Note: the PDK is modified. The flow below ran on IHP SG13G2 with a modified .lib file, in which the cells' delays, pin capacitances and power were randomly rescaled. The results are therefore not those of the original IHP SG13G2. The other PDK files (.lef, .gds, wire RC) are unchanged.

[config.mk]
export PLATFORM = ihp-sg13g2
export DESIGN_NAME = dmem_arbiter
export DESIGN_NICKNAME = d
export VERILOG_FILES = /design/src/rtl/riscv_bus_pkg.sv /design/src/rtl/rr_arb2.sv /design/src/rtl/dmem_arbiter.sv
export SDC_FILE = /design/constraint.sdc
export NUM_CORES = 1
export LEC_CHECK = 0
export BUFFER_PORTS_ARGS = -buffer_cell sg13g2_buf_2
export CAP_MARGIN = 20
export CORE_AREA = 20 20 120 123
export DETAILED_ROUTE_END_ITERATION = 6
export DIE_AREA = 0 0 140 143
export LIB_FILES = /design/modified/sg13g2_stdcell_typ_1p20V_25C.lib
export PLACE_DENSITY = 0.87
export SLEW_MARGIN = 25
export SYNTH_ARGS = -nofsm -noshare
export SYNTH_HDL_FRONTEND = slang
export SYNTH_SLANG_ARGS = --single-unit
export TNS_END_PERCENT = 30
[constraint.sdc]
create_clock -name clk -period 2.15 [get_ports clk]
set_input_delay 0.43 -clock clk [delete_from_list [all_inputs] [get_ports clk]]
set_output_delay 0.43 -clock clk [all_outputs]
set_load 0.02 [all_outputs]
[src/rtl/riscv_bus_pkg.sv]
// Shared types and constants for the data-memory bus arbiter.
package riscv_bus_pkg;

    typedef enum logic {
        OWN_CPU = 1'b0,
        OWN_I2C = 1'b1
    } owner_e;

    typedef enum logic {
        ARB  = 1'b0,
        LOCK = 1'b1
    } arb_state_e;

    localparam int unsigned BUS_DW     = 32;
    localparam int unsigned BUS_STRB_W = BUS_DW / 8;

endpackage

[src/rtl/rr_arb2.sv]
// Two-input round-robin cell: req[0] = CPU, req[1] = I2C.
module rr_arb2
    import riscv_bus_pkg::*;
(
    input  logic [1:0] req,
    input  owner_e     prio,
    input  logic       force_i2c,
    output logic [1:0] gnt,
    output owner_e     next_prio
);

    // Pick one winner; after any grant the other side gets priority.
    always_comb begin
        gnt       = '0;
        next_prio = prio;
        if (req == 2'b11) begin
            if (force_i2c || (prio == OWN_I2C)) begin
                gnt = 2'b10;
            end else begin
                gnt = 2'b01;
            end
        end else begin
            gnt = req;
        end
        if (gnt[0]) begin
            next_prio = OWN_I2C;
        end else if (gnt[1]) begin
            next_prio = OWN_CPU;
        end
    end

endmodule

[src/rtl/dmem_arbiter.sv]
// Shares the single-port data memory between the core LSU and the I2C buffer port.
module dmem_arbiter
    import riscv_bus_pkg::*;
#(
    parameter int unsigned AW       = 32,
    parameter int unsigned DW       = BUS_DW,
    parameter int unsigned MAX_LOCK = 8
) (
    input  logic            clk,
    input  logic            rst,
    input  logic            cpu_req_valid,
    output logic            cpu_req_ready,
    input  logic            cpu_req_we,
    input  logic [AW-1:0]   cpu_req_addr,
    input  logic [DW-1:0]   cpu_req_wdata,
    input  logic [DW/8-1:0] cpu_req_wstrb,
    output logic            cpu_rsp_valid,
    output logic [DW-1:0]   cpu_rsp_rdata,
    input  logic            i2c_req_valid,
    output logic            i2c_req_ready,
    input  logic            i2c_req_we,
    input  logic [AW-1:0]   i2c_req_addr,
    input  logic [DW-1:0]   i2c_req_wdata,
    input  logic [DW/8-1:0] i2c_req_wstrb,
    output logic            i2c_rsp_valid,
    output logic [DW-1:0]   i2c_rsp_rdata,
    input  logic            i2c_lock,
    output logic            mem_en,
    output logic            mem_we,
    output logic [AW-1:0]   mem_addr,
    output logic [DW-1:0]   mem_wdata,
    output logic [DW/8-1:0] mem_wstrb,
    input  logic [DW-1:0]   mem_rdata
);

    localparam int unsigned LCW = $clog2(MAX_LOCK + 1);

    arb_state_e     state_q, state_d;
    owner_e         prio_q, prio_d;
    logic [LCW-1:0] lock_cnt_q, lock_cnt_d;
    owner_e         rsp_owner_q, rsp_owner_d;
    logic           rsp_valid_q, rsp_valid_d;
    logic           rsp_load_q, rsp_load_d;

    logic [1:0] gnt;
    owner_e     next_prio;
    owner_e     arb_prio;
    logic       force_i2c;
    logic       cpu_max_hit;
    logic       rsp_live;

    // Lock budget used up with the CPU waiting: CPU wins this cycle via plain round robin.
    always_comb begin
        cpu_max_hit = (state_q == LOCK) && (lock_cnt_q == LCW'(MAX_LOCK)) && cpu_req_valid;
        arb_prio    = cpu_max_hit ? OWN_CPU : prio_q;
        force_i2c   = (state_q == LOCK) && !cpu_max_hit;
    end

    rr_arb2 u_rr_arb2 (
        .req       ({i2c_req_valid & ~rst, cpu_req_valid & ~rst}),
        .prio      (arb_prio),
        .force_i2c (force_i2c),
        .gnt       (gnt),
        .next_prio (next_prio)
    );

    // Route the granted payload to the memory; idle cycles drive zeros.
    always_comb begin
        cpu_req_ready = gnt[0];
        i2c_req_ready = gnt[1];
        mem_en        = |gnt;
        mem_we        = 1'b0;
        mem_addr      = '0;
        mem_wdata     = '0;
        mem_wstrb     = '0;
        if (gnt[0]) begin
            mem_we    = cpu_req_we;
            mem_addr  = cpu_req_addr;
            mem_wdata = cpu_req_wdata;
            mem_wstrb = cpu_req_we ? cpu_req_wstrb : '0;
        end else if (gnt[1]) begin
            mem_we    = i2c_req_we;
            mem_addr  = i2c_req_addr;
            mem_wdata = i2c_req_wdata;
            mem_wstrb = i2c_req_we ? i2c_req_wstrb : '0;
        end
    end

    // Next state for the burst lock, lock counter and response owner.
    always_comb begin
        state_d     = state_q;
        lock_cnt_d  = lock_cnt_q;
        prio_d      = next_prio;
        rsp_valid_d = |gnt;
        rsp_owner_d = gnt[1] ? OWN_I2C : OWN_CPU;
        rsp_load_d  = ~mem_we;
        case (state_q)
            ARB: begin
                if (gnt[1] && i2c_lock) begin
                    state_d    = LOCK;
                    lock_cnt_d = LCW'(1);
                end
            end
            LOCK: begin
                if (cpu_max_hit || !i2c_req_valid || (gnt[1] && !i2c_lock)) begin
                    state_d    = ARB;
                    lock_cnt_d = '0;
                end else if (gnt[1] && (lock_cnt_q != LCW'(MAX_LOCK))) begin
                    lock_cnt_d = lock_cnt_q + LCW'(1);
                end
            end
            default: begin
                state_d    = ARB;
                lock_cnt_d = '0;
            end
        endcase
    end

    // State and response-tracking registers.
    always_ff @(posedge clk) begin
        if (rst) begin
            state_q     <= ARB;
            prio_q      <= OWN_CPU;
            lock_cnt_q  <= '0;
            rsp_owner_q <= OWN_CPU;
            rsp_valid_q <= 1'b0;
            rsp_load_q  <= 1'b0;
        end else begin
            state_q     <= state_d;
            prio_q      <= prio_d;
            lock_cnt_q  <= lock_cnt_d;
            rsp_owner_q <= rsp_owner_d;
            rsp_valid_q <= rsp_valid_d;
            rsp_load_q  <= rsp_load_d;
        end
    end

    // A response in flight is dropped as soon as reset is asserted.
    always_comb begin
        rsp_live      = rsp_valid_q & ~rst;
        cpu_rsp_valid = rsp_live && (rsp_owner_q == OWN_CPU);
        i2c_rsp_valid = rsp_live && (rsp_owner_q == OWN_I2C);
        cpu_rsp_rdata = (cpu_rsp_valid && rsp_load_q) ? mem_rdata : '0;
        i2c_rsp_rdata = (i2c_rsp_valid && rsp_load_q) ? mem_rdata : '0;
    end

endmodule

[ihp-sg13g2_excerpts/config.mk]
# Some lines of ihp-sg13g2/config.mk
# A value set with ?= is a default, which the design's own settings replace.
export DONT_USE_CELLS += \
sg13g2_lgcp_1 \
sg13g2_sighold \
sg13g2_slgcp_1 \
sg13g2_dfrbp_2
export CORE_MARGIN ?= 17.5
export PLACE_DENSITY ?= 0.65
export MIN_ROUTING_LAYER    ?= Metal2
export MAX_ROUTING_LAYER    ?= Metal5
[ihp-sg13g2_excerpts/tech.lef]
# Some lines of ihp-sg13g2/lef/sg13g2_tech.lef
LAYER Metal2
  TYPE ROUTING ;
  DIRECTION VERTICAL ;
  PITCH 0.48 ;
  WIDTH 0.20 ;
END Metal2
LAYER Metal3
  TYPE ROUTING ;
  DIRECTION HORIZONTAL ;
  PITCH 0.42 ;
  WIDTH 0.20 ;
END Metal3
LAYER Metal4
  TYPE ROUTING ;
  DIRECTION VERTICAL ;
  PITCH 0.48 ;
  WIDTH 0.20 ;
END Metal4
LAYER Metal5
  TYPE ROUTING ;
  DIRECTION HORIZONTAL ;
  PITCH 0.42 ;
  WIDTH 0.20 ;
END Metal5
# Some lines of ihp-sg13g2/lef/sg13g2_stdcell.lef
SITE CoreSite
  CLASS CORE ;
  SIZE 0.48 BY 3.78 ;
END CoreSite
[ihp-sg13g2_excerpts/setRC.tcl]
# Some lines of ihp-sg13g2/setRC.tcl
# kohm/um and pF/um, for estimates until the routed wires are extracted.
set_layer_rc -layer Metal2 -resistance 2.53519E-03 -capacitance 1.69121E-04
set_layer_rc -layer Metal3 -resistance 1.54329E-03 -capacitance 1.82832E-04
set_layer_rc -layer Metal4 -resistance 6.31424E-04 -capacitance 1.66454E-04
set_layer_rc -layer Metal5 -resistance 6.84051E-04 -capacitance 8.57431E-05
set_wire_rc -signal -resistance 2.07259E-03 -capacitance 1.73072E-04
set_wire_rc -clock -resistance 2.48603E-03 -capacitance 1.44812E-04
[ihp-sg13g2_excerpts/modified/cells.lib]
/* modified .lib (not the original values) */
/* An excerpt, not the whole library; the values are the modified ones that the flow read. Cells:
   for some kinds of gate, the type with the most total area after synthesis (run 1). It also covers
   part of the worst setup path after layout (run 1). Delay tables are given for some arcs of that
   path, cut to the rows and columns near its slews and loads. Where several tables fit an arc's
   edges, the slowest sets its delay; tables that set no delay on this path are left out. The other
   tables are samples, cut to their first index points. Everything else is left out. */
/* /design/modified/sg13g2_stdcell_typ_1p20V_25C.lib (modified) */
library (sg13g2_stdcell_typ_1p20V_25C) {
  delay_model : table_lookup;
  capacitive_load_unit (1,pf);
  leakage_power_unit : "1pW";
  time_unit : "1ns";
  voltage_unit : "1V";
  nom_voltage : 1.2;
  power_lut_template (POWER_7x7ds1) {
    variable_1 : input_transition_time;
    variable_2 : total_output_net_capacitance;
  }
  lu_table_template (TIMING_DELAY_7x7ds1) {
    variable_1 : input_net_transition;
    variable_2 : total_output_net_capacitance;
  }
  cell (sg13g2_a221oi_1) {
    area : 14.5152;
    cell_leakage_power : 135.756;
    pin (Y) {
      direction : "output";
      function : "!((A1*A2)+(B1*B2)+C1)";
      max_capacitance : 0.3;
      timing () {
        related_pin : "A1";
        timing_sense : negative_unate;
        timing_type : combinational;
        cell_rise (TIMING_DELAY_7x7ds1) {
          index_1 ("0.0186, 0.0966");
          index_2 ("0.001, 0.0234, 0.039");
          values ( \
            "0.102518, 0.295056, 0.427124", \
            "0.129732, 0.324288, 0.456684" \
          );
        }
      }
    }
    pin (A1) {
      direction : "input";
      capacitance : 0.0026699;
    }
    pin (A2) {
      direction : "input";
      capacitance : 0.00270222;
    }
    pin (B1) {
      direction : "input";
      capacitance : 0.00263208;
    }
    pin (B2) {
      direction : "input";
      capacitance : 0.00271853;
    }
    pin (C1) {
      direction : "input";
      capacitance : 0.00257031;
    }
  }
  cell (sg13g2_and2_1) {
    area : 9.072;
    cell_leakage_power : 94.9509;
    pin (X) {
      direction : "output";
      function : "(A*B)";
      max_capacitance : 0.3;
      internal_power () {
        related_pin : "B";
        rise_power (POWER_7x7ds1) {
          index_1 ("0.0186, 0.0966");
          index_2 ("0.001, 0.0234, 0.039");
          values ( \
            "0.00889983, 0.00935822, 0.00936089", \
            "0.00861905, 0.00902938, 0.0091391" \
          );
        }
      }
    }
    pin (A) {
      direction : "input";
      capacitance : 0.00277139;
    }
    pin (B) {
      direction : "input";
      capacitance : 0.00276437;
    }
  }
  cell (sg13g2_and2_2) {
    area : 10.8864;
    pin (X) {
      direction : "output";
      function : "(A*B)";
      max_capacitance : 0.6;
      timing () {
        related_pin : "A";
        timing_sense : positive_unate;
        timing_type : combinational;
        cell_fall (TIMING_DELAY_7x7ds1) {
          index_1 ("0.0966, 0.174, 0.3294");
          index_2 ("0.001, 0.0468");
          values ( \
            "0.106793, 0.171273", \
            "0.132707, 0.199209", \
            "0.170429, 0.241613" \
          );
        }
      }
    }
    pin (A) {
      direction : "input";
      capacitance : 0.00276712;
    }
    pin (B) {
      direction : "input";
      capacitance : 0.00278301;
    }
  }
  cell (sg13g2_buf_2) {
    area : 9.072;
    pin (X) {
      direction : "output";
      function : "A";
      max_capacitance : 0.6;
      timing () {
        related_pin : "A";
        timing_sense : positive_unate;
        timing_type : combinational;
        cell_fall (TIMING_DELAY_7x7ds1) {
          index_1 ("0.0186, 0.0966, 0.174, 0.3294");
          index_2 ("0.001, 0.0468");
          values ( \
            "0.0610477, 0.122568", \
            "0.0973287, 0.160149", \
            "0.121182, 0.185907", \
            "0.154834, 0.224317" \
          );
        }
      }
    }
    pin (A) {
      direction : "input";
      capacitance : 0.00230495;
    }
  }
  cell (sg13g2_buf_8) {
    area : 23.5872;
    cell_leakage_power : 671.909;
    pin (X) {
      direction : "output";
      function : "A";
      max_capacitance : 2.4;
    }
    pin (A) {
      direction : "input";
      capacitance : 0.00753789;
    }
  }
  cell (sg13g2_dfrbpq_1) {
    area : 48.9888;
    cell_leakage_power : 336.941;
    pin (Q) {
      direction : "output";
      function : "IQ";
      max_capacitance : 0.3;
    }
    pin (CLK) {
      direction : "input";
      capacitance : 0.00229883;
    }
    pin (D) {
      direction : "input";
      capacitance : 0.00117828;
    }
    pin (RESET_B) {
      direction : "input";
      capacitance : 0.00422193;
    }
    ff (IQ,IQN) {
      clear : "RESET_B'";
      clocked_on : "CLK";
      next_state : "D";
    }
  }
  cell (sg13g2_dfrbpq_2) {
    area : 50.8032;
    pin (Q) {
      direction : "output";
      function : "IQ";
      max_capacitance : 0.6;
      timing () {
        related_pin : "CLK";
        timing_sense : non_unate;
        timing_type : rising_edge;
        cell_rise (TIMING_DELAY_7x7ds1) {
          index_1 ("0.0186, 0.0966");
          index_2 ("0.001, 0.0468");
          values ( \
            "0.267966, 0.382792", \
            "0.328045, 0.442856" \
          );
        }
      }
    }
    pin (CLK) {
      direction : "input";
      capacitance : 0.00230662;
    }
    pin (D) {
      direction : "input";
      capacitance : 0.00118132;
    }
    pin (RESET_B) {
      direction : "input";
      capacitance : 0.0042585;
    }
    ff (IQ,IQN) {
      clear : "RESET_B'";
      clocked_on : "CLK";
      next_state : "D";
    }
  }
  cell (sg13g2_inv_1) {
    area : 5.4432;
    cell_leakage_power : 81.9042;
    pin (Y) {
      direction : "output";
      function : "!(A)";
      max_capacitance : 0.3;
      timing () {
        related_pin : "A";
        timing_sense : negative_unate;
        timing_type : combinational;
        cell_rise (TIMING_DELAY_7x7ds1) {
          index_1 ("0.0186, 0.0966");
          index_2 ("0.001, 0.0234");
          values ( \
            "0.0351656, 0.145174", \
            "0.0681151, 0.217818" \
          );
        }
      }
    }
    pin (A) {
      direction : "input";
      capacitance : 0.00243733;
    }
  }
  cell (sg13g2_nand2_1) {
    area : 7.2576;
    cell_leakage_power : 72.3086;
    pin (Y) {
      direction : "output";
      function : "!(A*B)";
      max_capacitance : 0.3;
      internal_power () {
        related_pin : "B";
        rise_power (POWER_7x7ds1) {
          index_1 ("0.0186, 0.0966, 0.174");
          index_2 ("0.001, 0.0234");
          values ( \
            "0.00149616, 0.00160932", \
            "0.00137915, 0.00150491", \
            "0.00146838, 0.00145761" \
          );
        }
      }
    }
    pin (A) {
      direction : "input";
      capacitance : 0.00210673;
    }
    pin (B) {
      direction : "input";
      capacitance : 0.00217403;
    }
  }
  cell (sg13g2_nand4_1) {
    area : 10.8864;
    pin (Y) {
      direction : "output";
      function : "!(A*B*C*D)";
      max_capacitance : 0.3;
      timing () {
        related_pin : "D";
        timing_sense : negative_unate;
        timing_type : combinational;
        cell_fall (TIMING_DELAY_7x7ds1) {
          index_1 ("0.0966, 0.174");
          index_2 ("0.001, 0.0234");
          values ( \
            "0.168631, 0.449477", \
            "0.196075, 0.485826" \
          );
        }
      }
    }
    pin (A) {
      direction : "input";
      capacitance : 0.00209585;
    }
    pin (B) {
      direction : "input";
      capacitance : 0.00219755;
    }
    pin (C) {
      direction : "input";
      capacitance : 0.00221122;
    }
    pin (D) {
      direction : "input";
      capacitance : 0.00218952;
    }
  }
  cell (sg13g2_nor2b_1) {
    area : 9.072;
    cell_leakage_power : 156.31;
    pin (Y) {
      direction : "output";
      function : "!(A+!B_N)";
      max_capacitance : 0.3;
    }
    pin (A) {
      direction : "input";
      capacitance : 0.00277731;
    }
    pin (B_N) {
      direction : "input";
      capacitance : 0.00215263;
    }
  }
  cell (sg13g2_nor2b_2) {
    area : 12.7008;
    pin (Y) {
      direction : "output";
      function : "!(A+!B_N)";
      max_capacitance : 0.6;
      timing () {
        related_pin : "B_N";
        timing_sense : positive_unate;
        timing_type : combinational;
        cell_rise (TIMING_DELAY_7x7ds1) {
          index_1 ("0.0186, 0.0966, 0.174");
          index_2 ("0.001, 0.0468, 0.078");
          values ( \
            "0.105267, 0.286736, 0.407065", \
            "0.156223, 0.33785, 0.458561", \
            "0.190052, 0.372742, 0.493407" \
          );
        }
      }
    }
    pin (A) {
      direction : "input";
      capacitance : 0.00538807;
    }
    pin (B_N) {
      direction : "input";
      capacitance : 0.00254645;
    }
  }
  cell (sg13g2_o21ai_1) {
    area : 9.072;
    cell_leakage_power : 120.308;
    pin (Y) {
      direction : "output";
      function : "!((A1+A2)*B1)";
      max_capacitance : 0.3;
      timing () {
        related_pin : "B1";
        timing_sense : negative_unate;
        timing_type : combinational;
        when : "(!A1 * A2)";
        cell_fall (TIMING_DELAY_7x7ds1) {
          index_1 ("0.0186, 0.0966");
          index_2 ("0.001, 0.0234");
          values ( \
            "0.0436615, 0.179352", \
            "0.0733857, 0.235814" \
          );
        }
      }
      internal_power () {
        related_pin : "B1";
        rise_power (POWER_7x7ds1) {
          index_1 ("0.0186, 0.0966, 0.174");
          index_2 ("0.001, 0.0234, 0.039");
          values ( \
            "0.00141543, 0.00184466, 0.00183829", \
            "0.00128725, 0.0016474, 0.00167997", \
            "0.00141118, 0.0015265, 0.00164046" \
          );
        }
      }
    }
    pin (A1) {
      direction : "input";
      capacitance : 0.00279839;
    }
    pin (A2) {
      direction : "input";
      capacitance : 0.0027727;
    }
    pin (B1) {
      direction : "input";
      capacitance : 0.00266399;
    }
  }
  cell (sg13g2_tiehi) {
    area : 7.2576;
    cell_leakage_power : 36.5816;
    pin (L_HI) {
      direction : "output";
      function : "1";
    }
  }
}
# results with the modified .lib
### Cells and area after synthesis (run 1), for the excerpt's cell types

Cells by type
* o21ai_1: number 73, area 662.3 um2
* and2_1: number 72, area 653.2 um2
* nand2_1: number 75, area 544.3 um2
* dfrbpq_1: number 9, area 440.9 um2
* inv_1: number 75, area 408.2 um2
* buf_8: number 10, area 235.9 um2
* a221oi_1: number 5, area 72.6 um2
* nor2b_1: number 3, area 27.2 um2
* nand4_1: number 2, area 21.8 um2
* nor2b_2: number 1, area 12.7 um2
* tiehi: number 1, area 7.3 um2
* other types (11): number 39, area 486.3 um2
* total: number 365, area 3572.6 um2

### Worst setup path after layout (run 1), arc by arc

With extracted wires. A load is pins plus wire; the timer also models wire resistance, so a delay can differ from the table's value at that load.

* path type: reg-to-output
* clock arrival at the launching flip-flop: 0.1610 ns

Arc by arc
* dfrbpq_2: arc CLK to Q, edges rise to rise, input wire delay 0.0000 ns, input transition 0.0359 ns, fanout 3, load 0.0115 pF, cell delay 0.3074 ns
* nor2b_2: arc B_N to Y, edges rise to rise, input wire delay 0.0001 ns, input transition 0.0596 ns, fanout 4, load 0.0131 pF, cell delay 0.1798 ns
* nand4_1: arc D to Y, edges rise to fall, input wire delay 0.0002 ns, input transition 0.1060 ns, fanout 2, load 0.0076 pF, cell delay 0.2544 ns
* and2_2: arc A to X, edges fall to fall, input wire delay 0.0001 ns, input transition 0.2188 ns, fanout 7, load 0.0294 pF, cell delay 0.1852 ns
* buf_1: arc A to X, edges fall to fall, input wire delay 0.0008 ns, input transition 0.0635 ns, fanout 8, load 0.0288 pF, cell delay 0.1392 ns
* buf_1: arc A to X, edges fall to fall, input wire delay 0.0006 ns, input transition 0.0952 ns, fanout 2, load 0.0053 pF, cell delay 0.0958 ns
* nand2_1: arc B to Y, edges fall to rise, input wire delay 0.0000 ns, input transition 0.0283 ns, fanout 1, load 0.0034 pF, cell delay 0.0571 ns
* o21ai_1: arc B1 to Y, edges rise to fall, input wire delay 0.0000 ns, input transition 0.0444 ns, fanout 1, load 0.0101 pF, cell delay 0.1119 ns
* buf_2: arc A to X, edges fall to fall, input wire delay 0.0002 ns, input transition 0.1138 ns, fanout 1, load 0.0294 pF, cell delay 0.1414 ns

* arrival time: 1.6359 ns
* data required time: 1.7200 ns
* slack: 0.0841 ns

# results with the modified .lib
==> flow_metrics.py, run 1 <==
metrics = {
    "detailed_routing": {
        "drt-total-wl_um": 18500,
        "drc": 0,
        "vias": 3447,
        "wl_per_cell_um": 26.1,
        "via_per_inst": 4.88,
        "ant_nets": 0,
        "first_iter_violations": 186,
        "first_pass_iters": 4,
    },
    "worst_setup_path": {
        "r2r_start": "lock_cnt_q[1]$_SDFFE_PP0P_",
        "cp_max_fo": 8,
        "r2r_end": "rsp_load_q$_SDFF_PP0_",
        "reg2regPathDepth": 8,
        "endpoint_kind": "output pin",
        "r2r_slack_ns": 0.57,
        "worstPathRequired_ns": 1.72,
        "start_kind": "flip-flop",
        "critPathKind": "flip-flop to output pin",
        "crit_arrival_ns": 1.64,
    },
    "sta": {
        "min_period_ns": 2.07,
        "finalSetupViolCount": 0,
        "max_slew_margin_pct": 91.3,
        "post-route-period-util_pct": 96.1,
        "fin_setup_tns_ns": 0,
        "maxSlewViolCount": 0,
        "finClkSkew_ns": 0.00186,
        "worstMarginPinSlew_ns": 0.219,
        "hold_viol": 0,
        "drv_fanout": 0,
        "fmax_ghz": 0.484,
    },
    "floorplanning": {
        "start_util_pct": 36.4,
        "coreArea_sq_mm": 0.00981,
        "fp.dieH_um": 143,
        "die-area_sq_mm": 0.0200,
        "boundaryPins": 313,
        "rows": 26,
        "n_tap_cell": 0,
        "fp.dieW_um": 140,
    },
    "layout": {
        "stdcell_count": 707,
        "drive_gt1_share_pct": 48.4,
        "antenna_cells": 0,
        "layout.cells.most_common_list": "330 x buf_2, 76 x inv_1, 75 x nand2_1",
        "fin_nets": 883,
        "final_area_sq_mm": 0.00638,
        "area_growth_pct": 78.7,
        "mostFrequentLayoutCell": "buf_2",
        "num-fill-cells": 579,
    },
    "global_routing": {
        "antenna_found_initial": 0,
        "grt_max_degree": 9,
        "grt_pass1_vias": 3344,
        "gr-total-overflow": 0,
        "grt_first_pass_wirelength_um": 25500,
        "grt_util_all_layers_pct": 11.8,
    },
    "cts": {
        "root_buffer": "buf_4",
        "cts_buffers": 3,
        "clockBufferDepth": 2,
        "insertion_delay_ns": 0.16,
        "cts_sinks": 9,
        "htree_levels": 1,
        "cts_tree": "done",
        "cts.reportedPaths.clkPinSlew_ns": 0.04,
    },
    "run_status": {
        "status": "finished clean",
    },
    "power": {
        "powerDensity_mw_per_mm2": 97.8,
        "irDropWorstVdd_mv": 0.989,
        "total_power_mw": 0.624,
        "p_leak_nw": 195,
    },
    "hold_path": {
        "min_from": "rst",
        "hp-class": "input pin to flip-flop",
        "holdPathStages": 2,
        "min_to": "rsp_valid_q$_SDFF_PP0_",
    },
    "synth": {
        "syn-cell-area_sq_mm": 0.00357,
        "synth.area.top_cells": "o21ai_1 19%, and2_1 18%, nand2_1 15%, dfrbpq_1 12%, inv_1 11%",
        "synth_seq_cells": 9,
        "ys_warn_count": 1,
        "syn_avg_cell_area_sq_um": 9.79,
        "synth_area_leader_cell": "o21ai_1",
        "synth-seq-area-share_pct": 12.3,
        "yosysUniqueCellTypes": 22,
        "synth_top_cell_area_share_pct": 18.5,
        "synthesis.instances": 365,
        "yosys_most_used_dff": "dfrbpq_1",
    },
    "place": {
        "dpl.cell_count": 697,
        "gp_congestion": 0.677,
        "dpl.hpwl_um": 16800,
        "io_buffers": 312,
        "place_area_sq_mm": 0.00625,
    },
    "flow_run": {
        "drv_cap": 0,
    },
}
layer usage:
| layer | wire (um) | vias up | global-route usage (%) |
|---|---|---|---|
| Metal5 | 0 | - | 0 |
| Metal4 | 654 | 0 | 0 |
| Metal3 | 9980 | 117 | 21.5 |
| Metal2 | 7830 | 1537 | 26.2 |
| Metal1 | - | 1793 | - |
worst max-delay path by stage:
stage	endpoint	startpoint	slack (ns)
finish	mem_addr[12]	lock_cnt_q[3]$_SDFFE_PP0P_	0.08
global route	mem_addr[12]	lock_cnt_q[3]$_SDFFE_PP0P_	-0.02
CTS	mem_addr[25]	lock_cnt_q[3]$_SDFFE_PP0P_	0.008
detailed placement	mem_wdata[21]	rst	0.05
global placement	mem_wdata[5]	cpu_req_valid	0.06
floorplan	mem_wstrb[1]	rst	0.42
flip-flops by register name, summed over array words and instances (netlist names):
| signal | cells |
|---|---|
| lock_cnt_q | 4 |
| prio_q | 1 |
| rsp_load_q | 1 |
| rsp_owner_q | 1 |
| rsp_valid_q | 1 |
| state_q | 1 |
kinds of logic (layout without fill, tap and decap cells):
logic type             after synthesis  count (layout)  share of synthesized area, %
other                                1               9                         0.203
AND/OR/NAND/NOR                    171             171                          40.4
AO/OA/AOI/OAI                       85              85                          22.4
flip-flops                           9               9                          12.3
buffers and inverters               99             433                          24.6
critical path, stage by stage, from the launching register on:
cell and delay [ns]:
dfrbpq_2 0.31, nor2b_2 0.18, nand4_1 0.25, and2_2 0.19, buf_1 0.14, buf_1 0.10, nand2_1 0.06, o21ai_1 0.11
buf_2 0.14
power by group:
part | total, mW | switching [mW] | internal (mW)
clock | 0.0781 | 0.0323 | 0.0457
combinational | 0.355 | 0.199 | 0.156
sequential | 0.191 | 0.00388 | 0.188
cell type report:
type / instances / area (sq um) / area share [%]
clock buffers: 3 / 43.5 / 0.682
clock inverters: 1 / 5.44 / 0.0853
inverters: 75 / 408 / 6.39
multi-input cells: 256 / 2250 / 35.2
flip-flops and latches: 9 / 446 / 6.99
tie cells: 9 / 65.3 / 1.02
repair buffers: 354 / 3170 / 49.6
stage by stage:
stage | util, % | worst slack, ns | hold WS, ns
4_1_cts | 64.3 | 0.00846 | 0.419
2_1_floorplan | - | 0.416 | 0.439
5_1_grt | 65.1 | -0.0179 | 0.425
6_report | 65.1 | 0.0841 | 0.425
3_5_place_dp | 63.7 | 0.0511 | 0.490
3_3_place_gp | 63.7 | 0.0629 | 0.490
timing repair:
action | CTS | global route
pin swaps | 1 | 6
gates resized for setup | 3 | 19
hold buffers | 0 | 0
setup endpoints to repair | 12 | 64
cloned | 0 | 0
setup buffers | 1 | 6
synthesized netlist by cell type, drive strengths merged, types with 4 or more instances:
cell type / instances
a21oi: 6
a221oi: 5
and2: 72
buf: 24
dfrbpq: 9
inv: 75
nand2: 75
nand3: 9
nor2: 4
nor2b: 4
o21ai: 73
Note: power is estimated with default switching activity, not from simulation.
==> inputs of run 2 (changes only) <==
--- a/config.mk
+++ b/config.mk
@@ -7,9 +7,9 @@
 export LEC_CHECK = 0
 export BUFFER_PORTS_ARGS = -buffer_cell sg13g2_buf_2
 export CAP_MARGIN = 20
-export CORE_AREA = 20 20 120 123
+export CORE_AREA = 20 20 109 134
 export DETAILED_ROUTE_END_ITERATION = 6
-export DIE_AREA = 0 0 140 143
+export DIE_AREA = 0 0 129 154
 export LIB_FILES = /design/modified/sg13g2_stdcell_typ_1p20V_25C.lib
 export PLACE_DENSITY = 0.87
 export SLEW_MARGIN = 25
# results with the modified .lib
==> run 2 against run 1 <==
Net effect: sequential share of layout area is 0.12 points lower; via count is 3.0% higher; non-clock buffer count is 15 higher; clock skew is 0.00068 ns lower; fmax is 0.77% lower; clock-buffer cell count stayed put; setup slack worse by 0.016 ns; die area is 0.77% lower; register-to-register slack worse by 0.47 ns; final cell count is 2.1% higher; critical path depth is 1 higher; critical endpoint is now mem_addr[30]; largest cell class unchanged.
==> flow_metrics.py, run 2 (synthesis results as in run 1) <==
metrics = {
    "run_status": {
        "status": "finished clean",
    },
    "power": {
        "netSwitchingFraction_pct": 37.6,
        "power.share.clock_pct": 12.8,
        "seqPwrFrac_pct": 30.4,
        "powerDensity_mw_per_mm2": 96.1,
        "p_sw_mw": 0.237,
        "irDropWorstVdd_mv": 1.17,
        "p_int_mw": 0.392,
        "total_power_mw": 0.630,
        "share_comb_of_total_power_pct": 56.8,
        "p_leak_nw": 189,
    },
    "worst_setup_path": {
        "crit_start": "lock_cnt_q[3]$_SDFFE_PP0P_",
        "critPathKind": "flip-flop to output pin",
        "start_kind": "flip-flop",
        "cp_max_fo": 8,
        "worstPathRequired_ns": 1.72,
        "r2r_start": "lock_cnt_q[3]$_SDFFE_PP0P_",
        "cp_cell_sequence": "nor2b_2 > buf_1 > and2_2 > a21oi_2 > a21o_2 > buf_2 > buf_2 > o21ai_1 > buf_2",
        "slowest_delay_ns": 0.30,
        "r2r_end": "rsp_owner_q$_SDFF_PP0_",
        "crit_slowest_cell": "dfrbpq_2",
        "r2r_slack_ns": 0.10,
        "cpMostUsedCell": "buf_2",
        "reg2regPathDepth": 18,
        "endpoint_kind": "output pin",
        "crit_arrival_ns": 1.65,
    },
    "hold_path": {
        "min_to": "rsp_valid_q$_SDFF_PP0_",
        "min_from": "rst",
        "holdPathStages": 2,
        "hp-class": "input pin to flip-flop",
    },
    "floorplanning": {
        "boundaryPins": 313,
        "die-area_sq_mm": 0.0199,
        "fp.dieH_um": 154,
        "coreArea_sq_mm": 0.00973,
        "n_tap_cell": 0,
        "fp.dieW_um": 129,
        "rows": 29,
        "start_util_pct": 36.7,
    },
    "place": {
        "io_buffers": 312,
        "dpl.cell_count": 698,
        "gp_congestion": 0.766,
        "dpl.hpwl_um": 17100,
        "pre_cts_ws_ns": 0.0182,
    },
    "sta": {
        "finalSetupViolCount": 0,
        "fin_setup_tns_ns": 0,
        "timing.hold.ws_ns": 0.412,
        "post-route-period-util_pct": 96.8,
        "finClkSkew_ns": 0.00118,
        "fin_ws_ns": 0.0682,
        "min_period_ns": 2.08,
        "drv_fanout": 0,
        "hold_viol": 0,
        "worstMarginPinSlew_ns": 0.240,
        "fmax_ghz": 0.480,
        "max_slew_margin_pct": 90.4,
        "maxSlewViolCount": 0,
    },
    "cts": {
        "cts.reportedPaths.clkPinSlew_ns": 0.04,
        "cts_sinks": 9,
        "htree_levels": 1,
        "root_buffer": "buf_4",
        "cts_tree": "done",
        "clockBufferDepth": 2,
        "insertion_delay_ns": 0.16,
        "cts_buffers": 3,
        "ctsHoldBuffers": 0,
    },
    "global_routing": {
        "grt_max_degree": 9,
        "antenna_found_initial": 0,
        "gr-total-overflow": 0,
        "grt_first_pass_wirelength_um": 26200,
        "grt_util_all_layers_pct": 12.3,
        "grt_pass1_vias": 3467,
    },
    "detailed_routing": {
        "via_per_inst": 4.92,
        "drc": 0,
        "first_iter_violations": 163,
        "vias": 3551,
        "first_pass_iters": 4,
        "drt-total-wl_um": 19200,
        "wl_per_cell_um": 26.6,
        "ant_nets": 0,
    },
    "layout": {
        "stdcell_count": 722,
        "regMostFlops": "lock_cnt_q",
        "area_growth_pct": 83.4,
        "mostFrequentLayoutCell": "buf_2",
        "layout.cells.most_common_list": "322 x buf_2, 76 x inv_1, 74 x nand2_1",
        "fin_nets": 898,
        "drive_gt1_share_pct": 47.9,
        "antenna_cells": 0,
        "largest_register_ffs": 4,
    },
    "flow_run": {
        "drv_cap": 0,
    },
}
==> run 2: cell type report <==
cell class / count / area [sq um]
timing repair buffer: 369 / 3320
tie: 9 / 65.3
sequential: 9 / 450
multi-input combinational: 256 / 2260
clock buffer: 3 / 43.5
fill: 544 / 3180
inverter: 75 / 408
clock inverter: 1 / 5.44
==> run 2: critical path: cells and delay by family (launching register included) <==
kind | cells | cell delay (ns)
buffers and inverters | 4 | 0.48
AO/OA/AOI/OAI | 3 | 0.38
AND/OR/NAND/NOR | 2 | 0.31
flip-flops | 1 | 0.30
==> run 2: worst max-delay path by stage <==
stage	endpoint	slack, ns	depth (start not counted)
after floorplan	mem_wstrb[1]	0.42	8
after global routing	mem_addr[30]	-0.02	9
after detailed placement	mem_wdata[11]	0.02	10
after CTS	rsp_owner_q$_SDFF_PP0_	0.008	23
after global placement	mem_addr[11]	0.13	9
final	mem_addr[30]	0.07	9
==> run 2: repair_timing <==
item | in CTS | in global routing
endpoints found under the hold margin | 0 | 0
setup buffers | 22 | 3
pin swaps | 2 | 8
gates resized for setup | 2 | 27
endpoints found under the setup margin | 9 | 58
==> run 2: power by group through the flow <==
stage / Clock [mW] / Sequential [mW] / Combinational (mW)
global route: 0.0900 / 0.192 / 0.386
finish: 0.0804 / 0.192 / 0.358
global placement: 0 / 0.193 / 0.337
CTS: 0.0836 / 0.191 / 0.348
detailed placement: 0 / 0.193 / 0.345
floorplan: 0 / 0.191 / 0.175
==> run 2: stage by stage <==
stage / instance area [sq um] / utilization, %
final: 6550 / 67.3
after global routing: 6550 / 67.3
after CTS: 6490 / 66.7
after detailed placement: 6280 / 64.5
after global placement: 6270 / 64.4
after floorplan: 3630 / -
==> run 2: layer usage <==
layer,GRT usage [%],routed length [um],vias to the layer above
Metal2,27.1,8450,1577
Metal4,0.369,865,2
Metal1,-,-,1824
Metal3,22.2,9870,148
Metal5,0,4,-
==> inputs of run 3 (changes only) <==
--- a/config.mk
+++ b/config.mk
@@ -5,7 +5,7 @@
 export SDC_FILE = /design/constraint.sdc
 export NUM_CORES = 1
 export LEC_CHECK = 0
-export BUFFER_PORTS_ARGS = -buffer_cell sg13g2_buf_2
+export BUFFER_PORTS_ARGS = -buffer_cell sg13g2_buf_4
 export CAP_MARGIN = 20
 export CORE_AREA = 20 20 109 134
 export DETAILED_ROUTE_END_ITERATION = 6
# results with the modified .lib
==> run 3 against run 2 <==
Net effect: die area stayed put; non-clock buffer count decreased by 15; power is 16% higher; final cell count shrank 2.1%; final area increased by 25%; fmax is 2.1% higher; critical path depth decreased by 1; combinational power increased by 29%; clock power fell by 2%; critical endpoint is now mem_wdata[0]; largest cell class unchanged; largest power group unchanged.
==> flow_metrics.py, run 3 (synthesis results as in run 1) <==
metrics = {
    "detailed_routing": {
        "vias": 3453,
        "wl_metal3_um": 10700,
        "ant_nets": 0,
        "wl_metal4_um": 799,
        "first_iter_violations": 133,
        "drc": 0,
        "wl_per_cell_um": 29.6,
        "first_pass_iters": 4,
        "drt-total-wl_um": 20900,
        "wl_metal2_um": 9430,
        "via_per_inst": 4.88,
    },
    "worst_setup_path": {
        "start_kind": "flip-flop",
        "critPathKind": "flip-flop to output pin",
        "reg2regPathDepth": 4,
        "r2r_slack_ns": 0.69,
        "r2r_start": "state_q$_SDFF_PP0_",
        "r2r_end": "lock_cnt_q[3]$_SDFFE_PP0P_",
        "cp_max_fo": 8,
        "endpoint_kind": "output pin",
        "worstPathRequired_ns": 1.72,
        "crit_arrival_ns": 1.61,
    },
    "power": {
        "p_leak_nw": 178,
        "irDropWorstVdd_mv": 1.44,
        "powerDensity_mw_per_mm2": 89.8,
        "total_power_mw": 0.734,
    },
    "sta": {
        "fmax_ghz": 0.490,
        "fin_setup_tns_ns": 0,
        "finClkSkew_ns": 0.00263,
        "finalSetupViolCount": 0,
        "max_slew_margin_pct": 89.1,
        "hold_viol": 0,
        "worstMarginPinSlew_ns": 0.274,
        "post-route-period-util_pct": 94.8,
        "min_period_ns": 2.04,
        "maxSlewViolCount": 0,
        "drv_fanout": 0,
        "rsz0062_at_grt": "true",
    },
    "cts": {
        "cts_tree": "done",
        "clockBufferDepth": 2,
        "ctsHoldBuffers": 0,
        "htree_levels": 1,
        "cts_sinks": 9,
        "root_buffer": "buf_4",
        "cts.reportedPaths.clkPinSlew_ns": 0.04,
        "cts_buffers": 3,
        "insertion_delay_ns": 0.16,
    },
    "global_routing": {
        "grt_pass1_vias": 3440,
        "grt_util_all_layers_pct": 14.1,
        "gr-total-overflow": 0,
        "grt_max_degree": 9,
        "grt_first_pass_wirelength_um": 29300,
        "antenna_found_initial": 0,
    },
    "run_status": {
        "status": "finished clean",
    },
    "floorplanning": {
        "fp.dieH_um": 154,
        "coreArea_sq_mm": 0.00973,
        "die-area_sq_mm": 0.0199,
        "start_util_pct": 36.7,
        "fp.dieW_um": 129,
        "n_tap_cell": 0,
        "rows": 29,
        "boundaryPins": 313,
    },
    "layout": {
        "drive_gt1_share_pct": 48.4,
        "layout.cells.most_common_list": "316 x buf_4, 75 x inv_1, 75 x nand2_1",
        "area_growth_pct": 129,
        "antenna_cells": 0,
        "fin_nets": 883,
        "num-fill-cells": 408,
        "regMostFlops": "lock_cnt_q",
        "mostFrequentLayoutCell": "buf_4",
        "largest_register_ffs": 4,
    },
    "place": {
        "gp_congestion": 0.759,
        "dpl.hpwl_um": 19600,
        "io_buffers": 312,
    },
    "hold_path": {
        "hp-class": "input pin to flip-flop",
        "min_to": "rsp_valid_q$_SDFF_PP0_",
        "min_from": "rst",
        "holdPathStages": 2,
    },
    "flow_run": {
        "drv_cap": 0,
    },
}
run 3: final cells by class:
class	count	area, sq um	area share [%]
repair buffers	354	4940	60.4
multi-input cells	256	2260	27.6
flip-flops and latches	9	450	5.51
inverters	75	410	5.02
tie cells	9	65.3	0.800
clock buffers	3	43.5	0.533
clock inverters	1	5.44	0.0667
run 3: metrics by stage:
stage | utilization (%) | setup WS [ns] | instance area (sq um) | cells | hold slack (ns)
finish | 83.9 | 0.111 | 8160 | 707 | 0.425
global placement | 82.6 | 0.113 | 8040 | 697 | 0.478
global route | 83.9 | -0.00396 | 8160 | 707 | 0.425
detailed placement | 82.6 | 0.0464 | 8040 | 697 | 0.495
floorplan | - | 0.416 | 3630 | 373 | 0.439
CTS | 83.2 | 0.00795 | 8100 | 702 | 0.423
run 3: worst max-delay path by stage:
stage                               start            end  depth (start not counted)
2_1_floorplan                         rst   mem_wstrb[1]                          8
3_3_place_gp                          rst  mem_wdata[13]                          9
3_5_place_dp                          rst   mem_addr[17]                          9
4_1_cts        lock_cnt_q[3]$_SDFFE_PP0P_   mem_addr[17]                          8
5_1_grt        lock_cnt_q[3]$_SDFFE_PP0P_   mem_wdata[6]                          8
6_report       lock_cnt_q[3]$_SDFFE_PP0P_   mem_wdata[0]                          8
run 3: routing by layer:
metal	track usage (%)	share of wire, %	up-vias
Metal1	-	-	1800
Metal2	32.0	45	1559
Metal3	24.6	51	94
Metal4	0.576	3.8	0
Metal5	0	0	-
run 3: critical path, stage by stage, from the launching register on:
cell,delay [ns]
dfrbpq_2,0.31
nor2b_2,0.17
and2_2,0.14
a21oi_1,0.08
a21o_2,0.17
buf_4,0.10
buf_1,0.14
o21ai_1,0.18
buf_4,0.15
run 3: power by group:
part | internal, mW | switching (mW) | total, mW
combinational | 0.257 | 0.206 | 0.463
clock | 0.0457 | 0.0333 | 0.0790
sequential | 0.188 | 0.00366 | 0.191
run 3: repair_timing:
action,4_1_cts,5_1_grt
pin swaps,1,5
setup buffers,1,5
gates resized for setup,0,16
endpoints found under the setup margin,1,61
